**config.mk**
```make
export PLATFORM = asap7
export DESIGN_NAME = mem_arbiter
export DESIGN_NICKNAME = d
export VERILOG_FILES = /design/src/rtl/mem_arbiter.sv
export SDC_FILE = /design/constraint.sdc
export NUM_CORES = 1
export LEC_CHECK = 0
export ABC_AREA = 0
export BUFFER_PORTS_ARGS = -buffer_cell BUFx2_ASAP7_75t_R
export CAP_MARGIN = 10
export CORE_MARGIN = 3
export CORE_UTILIZATION = 43
export CORNER = TC
export DETAILED_ROUTE_END_ITERATION = 12
export GPL_ROUTABILITY_DRIVEN = 1
export PLACE_DENSITY = 0.8
export SYNTH_ARGS = -nofsm -noshare
export SYNTH_HDL_FRONTEND = slang
export SYNTH_SLANG_ARGS = --single-unit
```
**constraint.sdc**
```tcl
# times in ps, capacitances in fF
create_clock -name clk -period 285 [get_ports clk]
set_clock_uncertainty 20 [all_clocks]
set_input_delay 14.25 -clock clk [delete_from_list [all_inputs] [get_ports clk]]
set_output_delay 14.25 -clock clk [all_outputs]
set_load 10 [all_outputs]
```
**src/rtl/mem_arbiter.sv**
```systemverilog
// Two-requester memory arbiter with burst-limited grants and registered read return.
// Define MEM_ARB_ROUND_ROBIN_EN for round-robin contests in IDLE; default is fixed priority to requester 0.
module mem_arbiter #(
  parameter int unsigned MAX_BURST = 4
) (
  input  logic       clk,
  input  logic       rst,
  input  logic       req0,
  input  logic [7:0] addr0,
  input  logic       we0,
  input  logic [7:0] wdata0,
  input  logic       req1,
  input  logic [7:0] addr1,
  input  logic       we1,
  input  logic [7:0] wdata1,
  output logic       gnt0,
  output logic       gnt1,
  output logic [7:0] mem_addr,
  output logic       mem_we,
  output logic [7:0] mem_wdata,
  input  logic [7:0] mem_rdata,
  output logic [7:0] rdata,
  output logic       rvalid0,
  output logic       rvalid1
);

  typedef enum logic [1:0] {
    IDLE   = 2'd0,
    GRANT0 = 2'd1,
    GRANT1 = 2'd2
  } state_t;

  localparam logic [3:0] BURST_LAST = 4'(MAX_BURST - 1);

  state_t     r_state;
  logic       r_gnt0;
  logic       r_gnt1;
  logic [3:0] r_burst;
  logic [7:0] r_rdata;
  logic       r_rvalid0;
  logic       r_rvalid1;

  logic       w_xfer0;
  logic       w_xfer1;
  logic       w_rd0;
  logic       w_rd1;
  logic       w_burst_last;
  logic       w_pick1;

  assign w_xfer0      = r_gnt0 && req0;
  assign w_xfer1      = r_gnt1 && req1;
  assign w_rd0        = w_xfer0 && !we0;
  assign w_rd1        = w_xfer1 && !we1;
  assign w_burst_last = (r_burst == BURST_LAST);

`ifdef MEM_ARB_ROUND_ROBIN_EN
  // Tracks the most recently granted requester; 1 after reset so the first contest goes to 0.
  logic r_last1;

  always_ff @(posedge clk) begin
    if (rst) begin
      r_last1 <= 1'b1;
    end else if (r_gnt0) begin
      r_last1 <= 1'b0;
    end else if (r_gnt1) begin
      r_last1 <= 1'b1;
    end
  end

  assign w_pick1 = !r_last1;
`else
  assign w_pick1 = 1'b0;
`endif

  // NOTE: every output is assigned a default first so no path through this block leaves a latch.
  always_comb begin
    mem_addr  = 8'h00;
    mem_we    = 1'b0;
    mem_wdata = 8'h00;
    if (w_xfer0) begin
      mem_addr  = addr0;
      mem_we    = we0;
      mem_wdata = wdata0;
    end else if (w_xfer1) begin
      mem_addr  = addr1;
      mem_we    = we1;
      mem_wdata = wdata1;
    end
  end

  // NOTE: state registers use non-blocking assignments so every branch sees pre-edge values.
  always_ff @(posedge clk) begin
    if (rst) begin
      r_state   <= IDLE;
      r_gnt0    <= 1'b0;
      r_gnt1    <= 1'b0;
      r_burst   <= 4'd0;
      r_rdata   <= 8'h00;
      r_rvalid0 <= 1'b0;
      r_rvalid1 <= 1'b0;
    end else begin
      r_rvalid0 <= w_rd0;
      r_rvalid1 <= w_rd1;
      if (w_rd0 || w_rd1) begin
        r_rdata <= mem_rdata;
      end

      case (r_state)
        IDLE: begin
          r_burst <= 4'd0;
          if (req0 && !(req1 && w_pick1)) begin
            r_state <= GRANT0;
            r_gnt0  <= 1'b1;
            r_gnt1  <= 1'b0;
          end else if (req1) begin
            r_state <= GRANT1;
            r_gnt0  <= 1'b0;
            r_gnt1  <= 1'b1;
          end
        end

        GRANT0: begin
          if (!req0) begin
            r_burst <= 4'd0;
            if (req1) begin
              r_state <= GRANT1;
              r_gnt0  <= 1'b0;
              r_gnt1  <= 1'b1;
            end else begin
              r_state <= IDLE;
              r_gnt0  <= 1'b0;
              r_gnt1  <= 1'b0;
            end
          end else if (w_burst_last) begin
            // Burst limit reached: hand off if the peer waits, otherwise start a fresh burst.
            r_burst <= 4'd0;
            if (req1) begin
              r_state <= GRANT1;
              r_gnt0  <= 1'b0;
              r_gnt1  <= 1'b1;
            end
          end else begin
            r_burst <= r_burst + 4'd1;
          end
        end

        GRANT1: begin
          if (!req1) begin
            r_burst <= 4'd0;
            if (req0) begin
              r_state <= GRANT0;
              r_gnt0  <= 1'b1;
              r_gnt1  <= 1'b0;
            end else begin
              r_state <= IDLE;
              r_gnt0  <= 1'b0;
              r_gnt1  <= 1'b0;
            end
          end else if (w_burst_last) begin
            r_burst <= 4'd0;
            if (req0) begin
              r_state <= GRANT0;
              r_gnt0  <= 1'b1;
              r_gnt1  <= 1'b0;
            end
          end else begin
            r_burst <= r_burst + 4'd1;
          end
        end

        default: begin
          r_state <= IDLE;
          r_gnt0  <= 1'b0;
          r_gnt1  <= 1'b0;
          r_burst <= 4'd0;
        end
      endcase
    end
  end

  assign gnt0    = r_gnt0;
  assign gnt1    = r_gnt1;
  assign rdata   = r_rdata;
  assign rvalid0 = r_rvalid0;
  assign rvalid1 = r_rvalid1;

endmodule

```
* Word level (Yosys, flattened, before mapping)
Cells that the tools add are included.
** Cells by class
- Reductions and logical operators :: 9
- Equality and inequality tests :: 6
- $add $sub $neg :: 1
- Mux-type cells :: 38
** Operators by type and width (number)
- $mux 8 :: 4
- $mux 1 :: 19
- $mux 2 :: 8
- $mux 4 :: 3
- $ne 3x3->1 const B :: 3
- $pmux 4 s2 :: 1
- $pmux 1 s3 :: 2
- $pmux 2 s3 :: 1
- $add 4x1->4 const B :: 1
- $eq 4x2->1 const B :: 1
- $logic_and 1x1->1 :: 4
- $reduce_and 3->1 :: 1
- $eq 2x1->1 const B :: 1
- $eq 2x2->1 const B :: 1
- $logic_not 1->1 :: 2
- $logic_not 2->1 :: 1
- $logic_or 1x1->1 :: 1
** Word-level totals
- Bits in registers :: 18
- Word-level logic and storage cells :: 61
- Input bits :: 46
- Output and inout bits :: 29

* Longest topological paths before layout
Gate-level depths: netlist of run 1.
- Word-level depth :: 4
- Mapped depth :: 7
- Depth with buffers taken out :: 5

* Worst setup path after synthesis of run 1
No wires, ideal clock.
- Path kind :: register to output
- Start point :: reg r_gnt1, in the netlist gnt1
- End point :: out mem_addr[0]
- Required time :: 250.8 ps
- Cell stages (with the launch flop) :: 5
- Buffers on the path :: 1
- Path slack :: -6.5 ps
- Arrival :: 257.3 ps
- Cell sequence :: DFFHQNx1 INVx1 AND3x1 BUFx2 AO32x1
** Between the ends
- Longest elaborated chain between the ends :: 3
** Ends and longest elaborated chain
- from (decl) :: RTL line 37 : logic r_gnt1;
- from (signal assigned) :: RTL line 96 : r_gnt1 <= 1'b0;
- from (signal assigned) :: RTL line 114 : r_gnt1 <= 1'b0;
- from (signal assigned) :: RTL line 118 : r_gnt1 <= 1'b1;
- $logic_and 1x1->1 :: RTL line 51 : assign w_xfer1 = r_gnt1 && req1;
- $mux 8 :: RTL line 84 : end else if (w_xfer1) begin
- $mux 8 :: RTL line 80 : if (w_xfer0) begin
- to (decl) :: RTL line 18 : output logic [7:0] mem_addr,
No other way between the ends.

* Worst setup path after layout of run 1
- Start point :: reg r_gnt0, in the netlist gnt0
- End point :: out mem_addr[1]
** Between the ends
- Longest elaborated chain between the ends :: 2
** Ends and longest elaborated chain
- from (decl) :: RTL line 36 : logic r_gnt0;
- from (signal assigned) :: RTL line 95 : r_gnt0 <= 1'b0;
- from (signal assigned) :: RTL line 113 : r_gnt0 <= 1'b1;
- from (signal assigned) :: RTL line 117 : r_gnt0 <= 1'b0;
- $logic_and 1x1->1 :: RTL line 50 : assign w_xfer0 = r_gnt0 && req0;
- $mux 8 :: RTL line 80
No other way between the ends.

==> results of run 1 <==
==> power by group <==
group | switching (W) | internal, W | total, W
registers | 0.00000340 | 0.0000802 | 0.0000836
logic | 0.0000499 | 0.0000346 | 0.0000845
clock network | 0.0000228 | 0.0000173 | 0.0000400
total | 0.0000760 | 0.000132 | 0.000208
==> cell type report <==
cell class | instances | share of cell area, %
multi-input combinational | 74 | 34.4
timing repair buffer | 99 | 32.6
sequential | 18 | 22.7
tap | 40 | 5.05
inverter | 19 | 3.73
clock buffer | 4 | 1.45
==> state kept, by name, summed over array words and instances, names as in the netlist <==
signal / count
gnt0: 1
rdata: 8
gnt1: 1
rvalid1: 1
r_state: 2
rvalid0: 1
r_burst: 4
==> synth_stat cells, types with 2 or more instances <==
master	n	area, um2
AND2x2	7	0.612
AND3x1	5	0.437
AO32x1	17	1.98
BUFx2	6	0.437
BUFx6f	2	0.292
DFFHQNx1	18	5.25
INVx1	18	0.787
NAND2x1	12	1.05
NOR2x1	3	0.262
OA211x2	10	1.17
OA21x2	8	0.816
OR3x1	3	0.262
XOR2x2	2	0.321
==> critical path, cell delays in order (launching register included) <==
cell	delay, ps
DFFHQNx1	55
INVx1	14
NAND2x1	23
AND3x4	39
AO32x1	31
BUFx4f	28
==> per-layer routing <==
| metal | vias to the layer above | wire length [um] |
|---|---|---|
| M7 | - | 0 |
| M6 | 0 | 0 |
| M5 | 0 | 138 |
| M4 | 81 | 44 |
| M3 | 126 | 263 |
| M2 | 769 | 127 |
| M1 | 615 | - |
==> metrics by stage <==
| step | hold slack [ps] | std cells | total power [W] | setup WS, ps | utilization [%] |
|---|---|---|---|---|---|
| after CTS | 0.423 | 253 | 0.000206 | 2.93 | 73.1 |
| after global routing | 1.61 | 254 | 0.000214 | 0.325 | 74.7 |
| final | 0.793 | 254 | 0.000208 | 12.1 | 74.7 |
| after floorplan | -8.37 | 118 | 0.000142 | 17.6 | - |
| after detailed placement | 12.5 | 226 | 0.000163 | 27.0 | 66.2 |
| after global placement | 11.7 | 226 | 0.000162 | 32.8 | 66.2 |
==> path summary, 6_finish.rpt <==
kind	start	endpoint	slack, ps	depth (start not counted)
max	gnt0$_SDFFE_PP0P_	mem_addr[1]	12	5
min	we0	rvalid0$_SDFF_PP0_	0.8	5
max reg2reg	r_state[1]$_SDFFE_PP0P_	gnt0$_SDFFE_PP0P_	47	5
min reg2reg	r_burst[0]$_SDFF_PP0_	r_burst[0]$_SDFF_PP0_	53	1
==> logic make-up (layout without fill, tap and decap cells) <==
| family | count (synthesis) | count (layout) | share of synthesized area [%] |
|---|---|---|---|
| AO/OA/AOI/OAI | 38 | 38 | 29.9 |
| XOR/XNOR | 3 | 3 | 3.33 |
| buffers and inverters | 27 | 122 | 10.9 |
| flip-flops | 18 | 18 | 36.3 |
| AND/OR/NAND/NOR | 32 | 33 | 19.6 |
==> repair_timing <==
action	CTS	global route
resized for setup	2	19
setup endpoints to repair	17	17
hold buffers	23	0
cloned	0	1
hold endpoints to repair	12	0
pin swaps	0	2
setup buffers	0	0
==> flow_metrics.tcl, run 1 <==
set metrics [dict create \
    dpl-instance-area_um2 20.5 \
    outcome "finished clean" \
    std_cell_rows 20 \
    hold_path_class "primary input to flop" \
    worst_slew_pin_slew_ps 79.3 \
    crit_path_end_kind "primary output" \
    cts_tree "built" \
    maxSlewViolCount 0 \
    fp.dieW_um 11.8 \
    grtUsagem4_pct 2.14 \
    grt_pass1_vias 1572 \
    cellLeakagePower_nw 22.4 \
    clock-sinks 18 \
    min_period_ps 273 \
    layout_commonest_cell "BUFx2" \
    yosys_register_bits 18 \
    path_class "flop to primary output" \
    cts-root-buf "BUFx2" \
    cts_buffer_depth 2 \
    synth_flop_cell "DFFHQNx1" \
    fin_setup_tns_ps 0 \
    grtUsagem2_pct 6.33 \
    power.density_nw_per_um2 9020 \
    start_kind "flop" \
    firstDrtPassIters 4 \
    syn-cell-area_um2 14.4 \
    area_delta_synth_final_pct 59.7 \
    avgRoutedWirePerCell_um 2.26 \
    maxCapViolCount 0 \
    critPathMaxFanout 9 \
    cts-buffers-inserted 3 \
    synth_nets 164 \
    report.final.hold_viol_count 0 \
    final_area_um2 23.1 \
    synth_warnings 1 \
    grt-ovfl-total 0 \
    use_m3_pct 8.90 \
    synthDistinctLibCells 20 \
    fillers 152 \
    postSynthAreaPerCell_um2 0.122 \
    num_antenna_cells 0 \
    fin_crit_sh_pct 95.8 \
    grt_max_degree 20 \
    async_reset_ff_share_pct 0 \
    num_vias 1591 \
    regArea_um2 5.25 \
    max_freq_mhz 3660 \
    place_congestion 0.466 \
    rsz0062_at_grt "false" \
    grt_busiest_layer "M3" \
    ys_seq_area_share_pct 36.3 \
    slew_headroom_pct 75.2 \
    clk_pin_slew_ps 31 \
    antenna_left 0 \
    ir_drop_mv 4.90 \
    vias_per_cell 6.26 \
    wl_um 574 \
    drive_gt1_share_pct 64.5 \
    core_um2 30.9 \
    io_pins 75 \
    start_util_pct 46.7 \
    dieHeight_um 11.8 \
    port_buffers 74 \
    multi_input_area_um2 7.95 \
    cts_htree_levels 1 \
    arrival_ps 239 \
    setup_violations 0 \
    drt_iter0_markers 66 \
    grt_pass1_wl_um 796 \
    die_area_um2 139 \
    required_ps 251 \
    syn_inst 118 \
    grt_use_total_pct 4.65 \
    route.detailed.drc 0 \
    clk_latency_ps 45 \
    hpwl_um 459 \
    nets 261 \
    mostFrequentLayoutCells "BUFx2, DFFHQNx1, BUFx3" \
]
No activity file was read; power rests on OpenSTA's default activity.
==> run 2: changes to the inputs <==
--- a/config.mk
+++ b/config.mk
@@ -13,6 +13,7 @@
 export CORNER = TC
 export DETAILED_ROUTE_END_ITERATION = 12
 export GPL_ROUTABILITY_DRIVEN = 1
+export MAX_ROUTING_LAYER = M5
 export PLACE_DENSITY = 0.8
 export SYNTH_ARGS = -nofsm -noshare
 export SYNTH_HDL_FRONTEND = slang
==> run 2 against run 1 <==
Against the previous run: register-to-register slack about the same; first-iteration DRC count fell by 24%; via count fell by 2.0%; core utilization grew 0.61 points; final cell count up 0.39%; routed wire length increased by 1.2%; highest routed layer unchanged.
==> flow_metrics.tcl, run 2 (synthesis results as in run 1) <==
set metrics [dict create \
    cts-buffers-inserted 3 \
    cts_buffer_depth 2 \
    fillers 159 \
    cts_tree "built" \
    maxSlewViolCount 0 \
    endpoint "mem_addr[2]" \
    mostFrequentLayoutCells "BUFx2, DFFHQNx1, INVx1, AO32x1, BUFx3" \
    vias_per_cell 6.11 \
    cpPeakStageDelay_ps 54 \
    place_congestion 0.511 \
    grt-ovfl-total 0 \
    grt_max_degree 20 \
    clock-sinks 18 \
    r2r_start "r_state[1]$_SDFFE_PP0P_" \
    path_class "flop to primary output" \
    worst_slew_pin_slew_ps 83.8 \
    wl_um 581 \
    finalPower_w 0.000209 \
    p_sw_w 0.0000762 \
    postCtsSetupRepairBufs 0 \
    setup_violations 0 \
    required_ps 251 \
    power.density_nw_per_um2 8970 \
    pwr-share-seq_pct 40.0 \
    dieHeight_um 11.8 \
    utilization_pct 75.3 \
    drt_iter0_markers 50 \
    largest_reg_flops 8 \
    critPathMaxFanout 9 \
    std_cell_rows 20 \
    worstPathCellList "INVx1, NAND2x1, AND3x4, AO32x1, BUFx4f" \
    ff2ff_setup_slack_ps 47 \
    slew_headroom_pct 73.8 \
    dpl-instance-area_um2 20.5 \
    port_buffers 74 \
    die_area_um2 139 \
    outcome "finished clean" \
    clk_latency_ps 46 \
    ir_drop_mv 5.08 \
    io_pins 75 \
    cts-root-buf "BUFx2" \
    min_from "we0" \
    hold_path_class "primary input to flop" \
    final_area_um2 23.3 \
    pre_cts_slack_ps 24.9 \
    critPathSlowestCell "DFFHQNx1" \
    hpwl_um 457 \
    fin_crit_sh_pct 96.5 \
    maxCapViolCount 0 \
    grt_pass1_wl_um 822 \
    firstDrtPassIters 4 \
    cellLeakagePower_nw 22.7 \
    max_freq_mhz 3640 \
    p_sw_share_pct 36.5 \
    report.final.hold_viol_count 0 \
    arrival_ps 241 \
    intPower_w 0.000133 \
    nets 262 \
    cts_htree_levels 1 \
    grt_pass1_vias 1528 \
    regArea_um2 5.25 \
    layout_commonest_cell "BUFx2" \
    clk_pin_slew_ps 31 \
    crit_start "gnt0$_SDFFE_PP0P_" \
    pwr-share-clk_pct 19.1 \
    min_period_ps 275 \
    rr_worst_depth 5 \
    route.detailed.drc 0 \
    grt_use_total_pct 6.21 \
    fin_ws_ps 9.96 \
    start_kind "flop" \
    r2r_end "gnt0$_SDFFE_PP0P_" \
    start_util_pct 46.7 \
    fp.dieW_um 11.8 \
    avgRoutedWirePerCell_um 2.28 \
    core_um2 30.9 \
    num_antenna_cells 0 \
    pwr-share-comb_pct 40.8 \
    drive_gt1_share_pct 64.7 \
    crit_path_end_kind "primary output" \
    num_vias 1559 \
    area_delta_synth_final_pct 61.0 \
    antenna_left 0 \
    multi_input_area_um2 7.95 \
]
run 2: what timing repair did:
item                                    4_1_cts  5_1_grt
gates resized for setup                       2       23
gates cloned                                  0        1
pin swaps                                     0        2
endpoints found under the setup margin       17       17
hold buffers                                 23        1
endpoints found under the hold margin        12        1
run 2: area by class of cell:
class	instances	share of cell area, %
multi-input cells	74	34.1
clock buffers	4	1.44
inverters	19	3.70
well taps	40	5.01
flip-flops and latches	18	22.6
repair buffers	100	33.1
run 2: power by group through the flow:
stage / clock network (W) / logic, W / registers [W]
2_1_floorplan: 0 / 0.0000551 / 0.0000865
3_3_place_gp: 0 / 0.0000753 / 0.0000867
3_5_place_dp: 0 / 0.0000761 / 0.0000868
4_1_cts: 0.0000409 / 0.0000818 / 0.0000836
5_1_grt: 0.0000432 / 0.0000883 / 0.0000838
6_report: 0.0000400 / 0.0000853 / 0.0000836
run 2: worst min path at each step:
stage	cells after the start	to	slack (ps)
after global placement	2	rvalid1$_SDFF_PP0_	12
after floorplan	1	rvalid1$_SDFF_PP0_	-8
final	5	rvalid0$_SDFF_PP0_	3
after CTS	5	rvalid0$_SDFF_PP0_	0.07
after detailed placement	2	rvalid1$_SDFF_PP0_	12
after global routing	5	rvalid0$_SDFF_PP0_	-0.2
run 2: worst max-delay path: cells and delay by family, from the launching register on:
| kind | cells | cell delay (ps) |
|---|---|---|
| buffers and inverters | 2 | 43 |
| flip-flops | 1 | 54 |
| AO/OA/AOI/OAI | 1 | 32 |
| AND/OR/NAND/NOR | 2 | 63 |
run 2: per-stage QoR:
step / setup TNS [ps] / hold slack [ps] / cells
finish: 0 / 2.82 / 255
detailed placement: 0 / 12.0 / 226
floorplan: 0 / -8.37 / 118
CTS: 0 / 0.0729 / 253
global placement: 0 / 11.7 / 226
global route: -0.934 / -0.160 / 255
run 2: per-layer routing:
layer / wire length [um] / global-route usage (%) / part of all wire [%] / vias to the layer above
M3: 309 / 11.4 / 53 / 115
M1: - / - / - / 617
M4: 42 / 2.08 / 7.2 / 70
M6: 0 / - / 0 / 0
M2: 139 / 6.61 / 24 / 757
M5: 91 / 2.93 / 16 / 0
M7: 0 / - / 0 / -
==> run 3: changes to the inputs <==
--- a/config.mk
+++ b/config.mk
@@ -9,12 +9,13 @@
 export BUFFER_PORTS_ARGS = -buffer_cell BUFx2_ASAP7_75t_R
 export CAP_MARGIN = 10
 export CORE_MARGIN = 3
-export CORE_UTILIZATION = 43
+export CORE_UTILIZATION = 39
 export CORNER = TC
 export DETAILED_ROUTE_END_ITERATION = 12
 export GPL_ROUTABILITY_DRIVEN = 1
 export MAX_ROUTING_LAYER = M5
-export PLACE_DENSITY = 0.8
+export PLACE_DENSITY = 0.77
 export SYNTH_ARGS = -nofsm -noshare
 export SYNTH_HDL_FRONTEND = slang
 export SYNTH_SLANG_ARGS = --single-unit
+export TNS_END_PERCENT = 1
==> constraint.sdc (replaced) <==
# times in ps, capacitances in fF
create_clock -name clk -period 235 [get_ports clk]
set_clock_uncertainty 20 [all_clocks]
set_input_delay 11.75 -clock clk [delete_from_list [all_inputs] [get_ports clk]]
set_output_delay 11.75 -clock clk [all_outputs]
set_load 10 [all_outputs]
==> run 3 against run 2 <==
Against the previous run: the run now ends with setup timing unresolved; first-iteration DRC count up 28%; global-route usage decreased by 0.11 points; critical path type unchanged; power increased by 22%; critical path depth stayed put.
==> flow_metrics.tcl, run 3 (synthesis results as in run 1) <==
set metrics [dict create \
    min_period_ps 261 \
    io_pins 75 \
    p_sw_w 0.0000931 \
    cellLeakagePower_nw 26.8 \
    power.density_nw_per_um2 10200 \
    hold_path_class "primary input to flop" \
    intPower_w 0.000161 \
    whs_path_depth 5 \
    cts-root-buf "BUFx2" \
    clk_pin_slew_ps 29 \
    fin_crit_sh_pct 111 \
    area_delta_synth_final_pct 72.4 \
    grt_pass1_wl_um 860 \
    wl_um 589 \
    grt_max_degree 21 \
    path_class "flop to primary output" \
    drive_gt1_share_pct 71.0 \
    cts-buffers-inserted 3 \
    fillers 176 \
    pwr-share-seq_pct 39.7 \
    report.final.hold_viol_count 0 \
    avgRoutedWirePerCell_um 2.24 \
    r2r_start "r_state[1]$_SDFFE_PP0P_" \
    hpwl_um 467 \
    max_freq_mhz 3820 \
    core_um2 34.3 \
    clk_latency_ps 44 \
    firstDrtPassIters 3 \
    outcome "finished, violations left" \
    fp.dieW_um 12.1 \
    layout_commonest_cell "BUFx2" \
    num_antenna_cells 0 \
    critPathMaxFanout 5 \
    start_kind "flop" \
    dp.cells 233 \
    endpoint "mem_addr[5]" \
    ir_drop_mv 2.83 \
    pwr-share-clk_pct 15.5 \
    maxCapViolCount 0 \
    clock-sinks 18 \
    r2r_end "gnt0$_SDFFE_PP0P_" \
    arrival_ps 230 \
    mostFrequentLayoutCells "BUFx2, DFFHQNx1, BUFx6f" \
    fin_ws_ps -26.5 \
    nets 269 \
    slew_headroom_pct 75.1 \
    antenna_left 0 \
    port_buffers 74 \
    rr_worst_depth 5 \
    grt_pass1_vias 1590 \
    largest_reg_flops 8 \
    grt-ovfl-total 0 \
    p_sw_share_pct 36.6 \
    start_util_pct 42.1 \
    cts_buffer_depth 2 \
    num_vias 1591 \
    dieHeight_um 12.1 \
    maxSlewViolCount 0 \
    crit_start "gnt0$_SDFFE_PP0P_" \
    route.detailed.drc 0 \
    drt_iter0_markers 64 \
    utilization_pct 72.7 \
    vias_per_cell 6.05 \
    cts_tree "built" \
    setup_violations 17 \
    pwr-share-comb_pct 44.7 \
    worst_slew_pin_slew_ps 79.8 \
    required_ps 203 \
    crit_path_end_kind "primary output" \
    rsz0062_at_grt "true" \
    die_area_um2 146 \
    violations "setup timing" \
    ff2ff_setup_slack_ps 9 \
    std_cell_rows 21 \
    cts_htree_levels 1 \
    grt_use_total_pct 6.09 \
    place_congestion 0.526 \
    final_cell_count_no_fill 263 \
]
[run 3: power by group through the flow]
stage / Sequential, W / Clock (W) / Combinational, W
floorplan: 0.000105 / 0 / 0.0000683
global placement: 0.000105 / 0 / 0.0000948
detailed placement: 0.000105 / 0 / 0.0000957
CTS: 0.000101 / 0.0000402 / 0.000112
global route: 0.000101 / 0.0000421 / 0.000117
finish: 0.000101 / 0.0000394 / 0.000114
[run 3: area by class of cell]
type,instances,area [um2],area share (%)
Timing Repair Buffer,106,9.08,36.5
Multi-Input combinational cell,75,8.25,33.1
Sequential cell,18,5.25,21.1
Tap cell,42,1.22,4.92
Inverter,19,0.889,3.57
Clock buffer,3,0.219,0.878
[run 3: worst max-delay path, stage by stage, from the launching register on]
cell and delay, ps:
DFFHQNx1 57, INVx2 15, NAND2x2 15, AND3x4 33, AO32x2 38, BUFx6f 24
[run 3: metrics by stage]
step	worst slack (ps)	hold WS [ps]	instance area, um2	power [W]	setup TNS [ps]
floorplan	1.16	-10.9	14.7	0.000173	0
global route	-34.2	5.25	24.9	0.000260	-536
finish	-26.5	5.52	24.9	0.000254	-403
detailed placement	6.21	9.63	21.2	0.000201	0
global placement	10.7	9.46	21.2	0.000199	0
CTS	-32.3	3.60	24.7	0.000254	-507
[run 3: how the worst min path moves through the flow]
stage	slack, ps	to	startpoint
6_report	6	rvalid1$_SDFF_PP0_	rst
5_1_grt	5	rvalid1$_SDFF_PP0_	rst
4_1_cts	4	rvalid1$_SDFF_PP0_	we1
3_5_place_dp	10	rvalid1$_SDFF_PP0_	rst
3_3_place_gp	9	rvalid1$_SDFF_PP0_	rst
2_1_floorplan	-11	rvalid1$_SDFF_PP0_	rst
[run 3: timing repair]
item / 4_1_cts / 5_1_grt
setup buffers: 0 / 0
resized for setup: 52 / 3
pin swaps: 9 / 4
cloned: 1 / 1
endpoints found under the hold margin: 12 / 0
hold buffers: 25 / 0
endpoints found under the setup margin: 17 / 18
[run 3: per-layer routing]
layer	track usage (%)	routed length, um
M7	-	0
M6	-	0
M5	4.23	94
M4	2.12	46
M3	10.3	302
M2	6.27	145
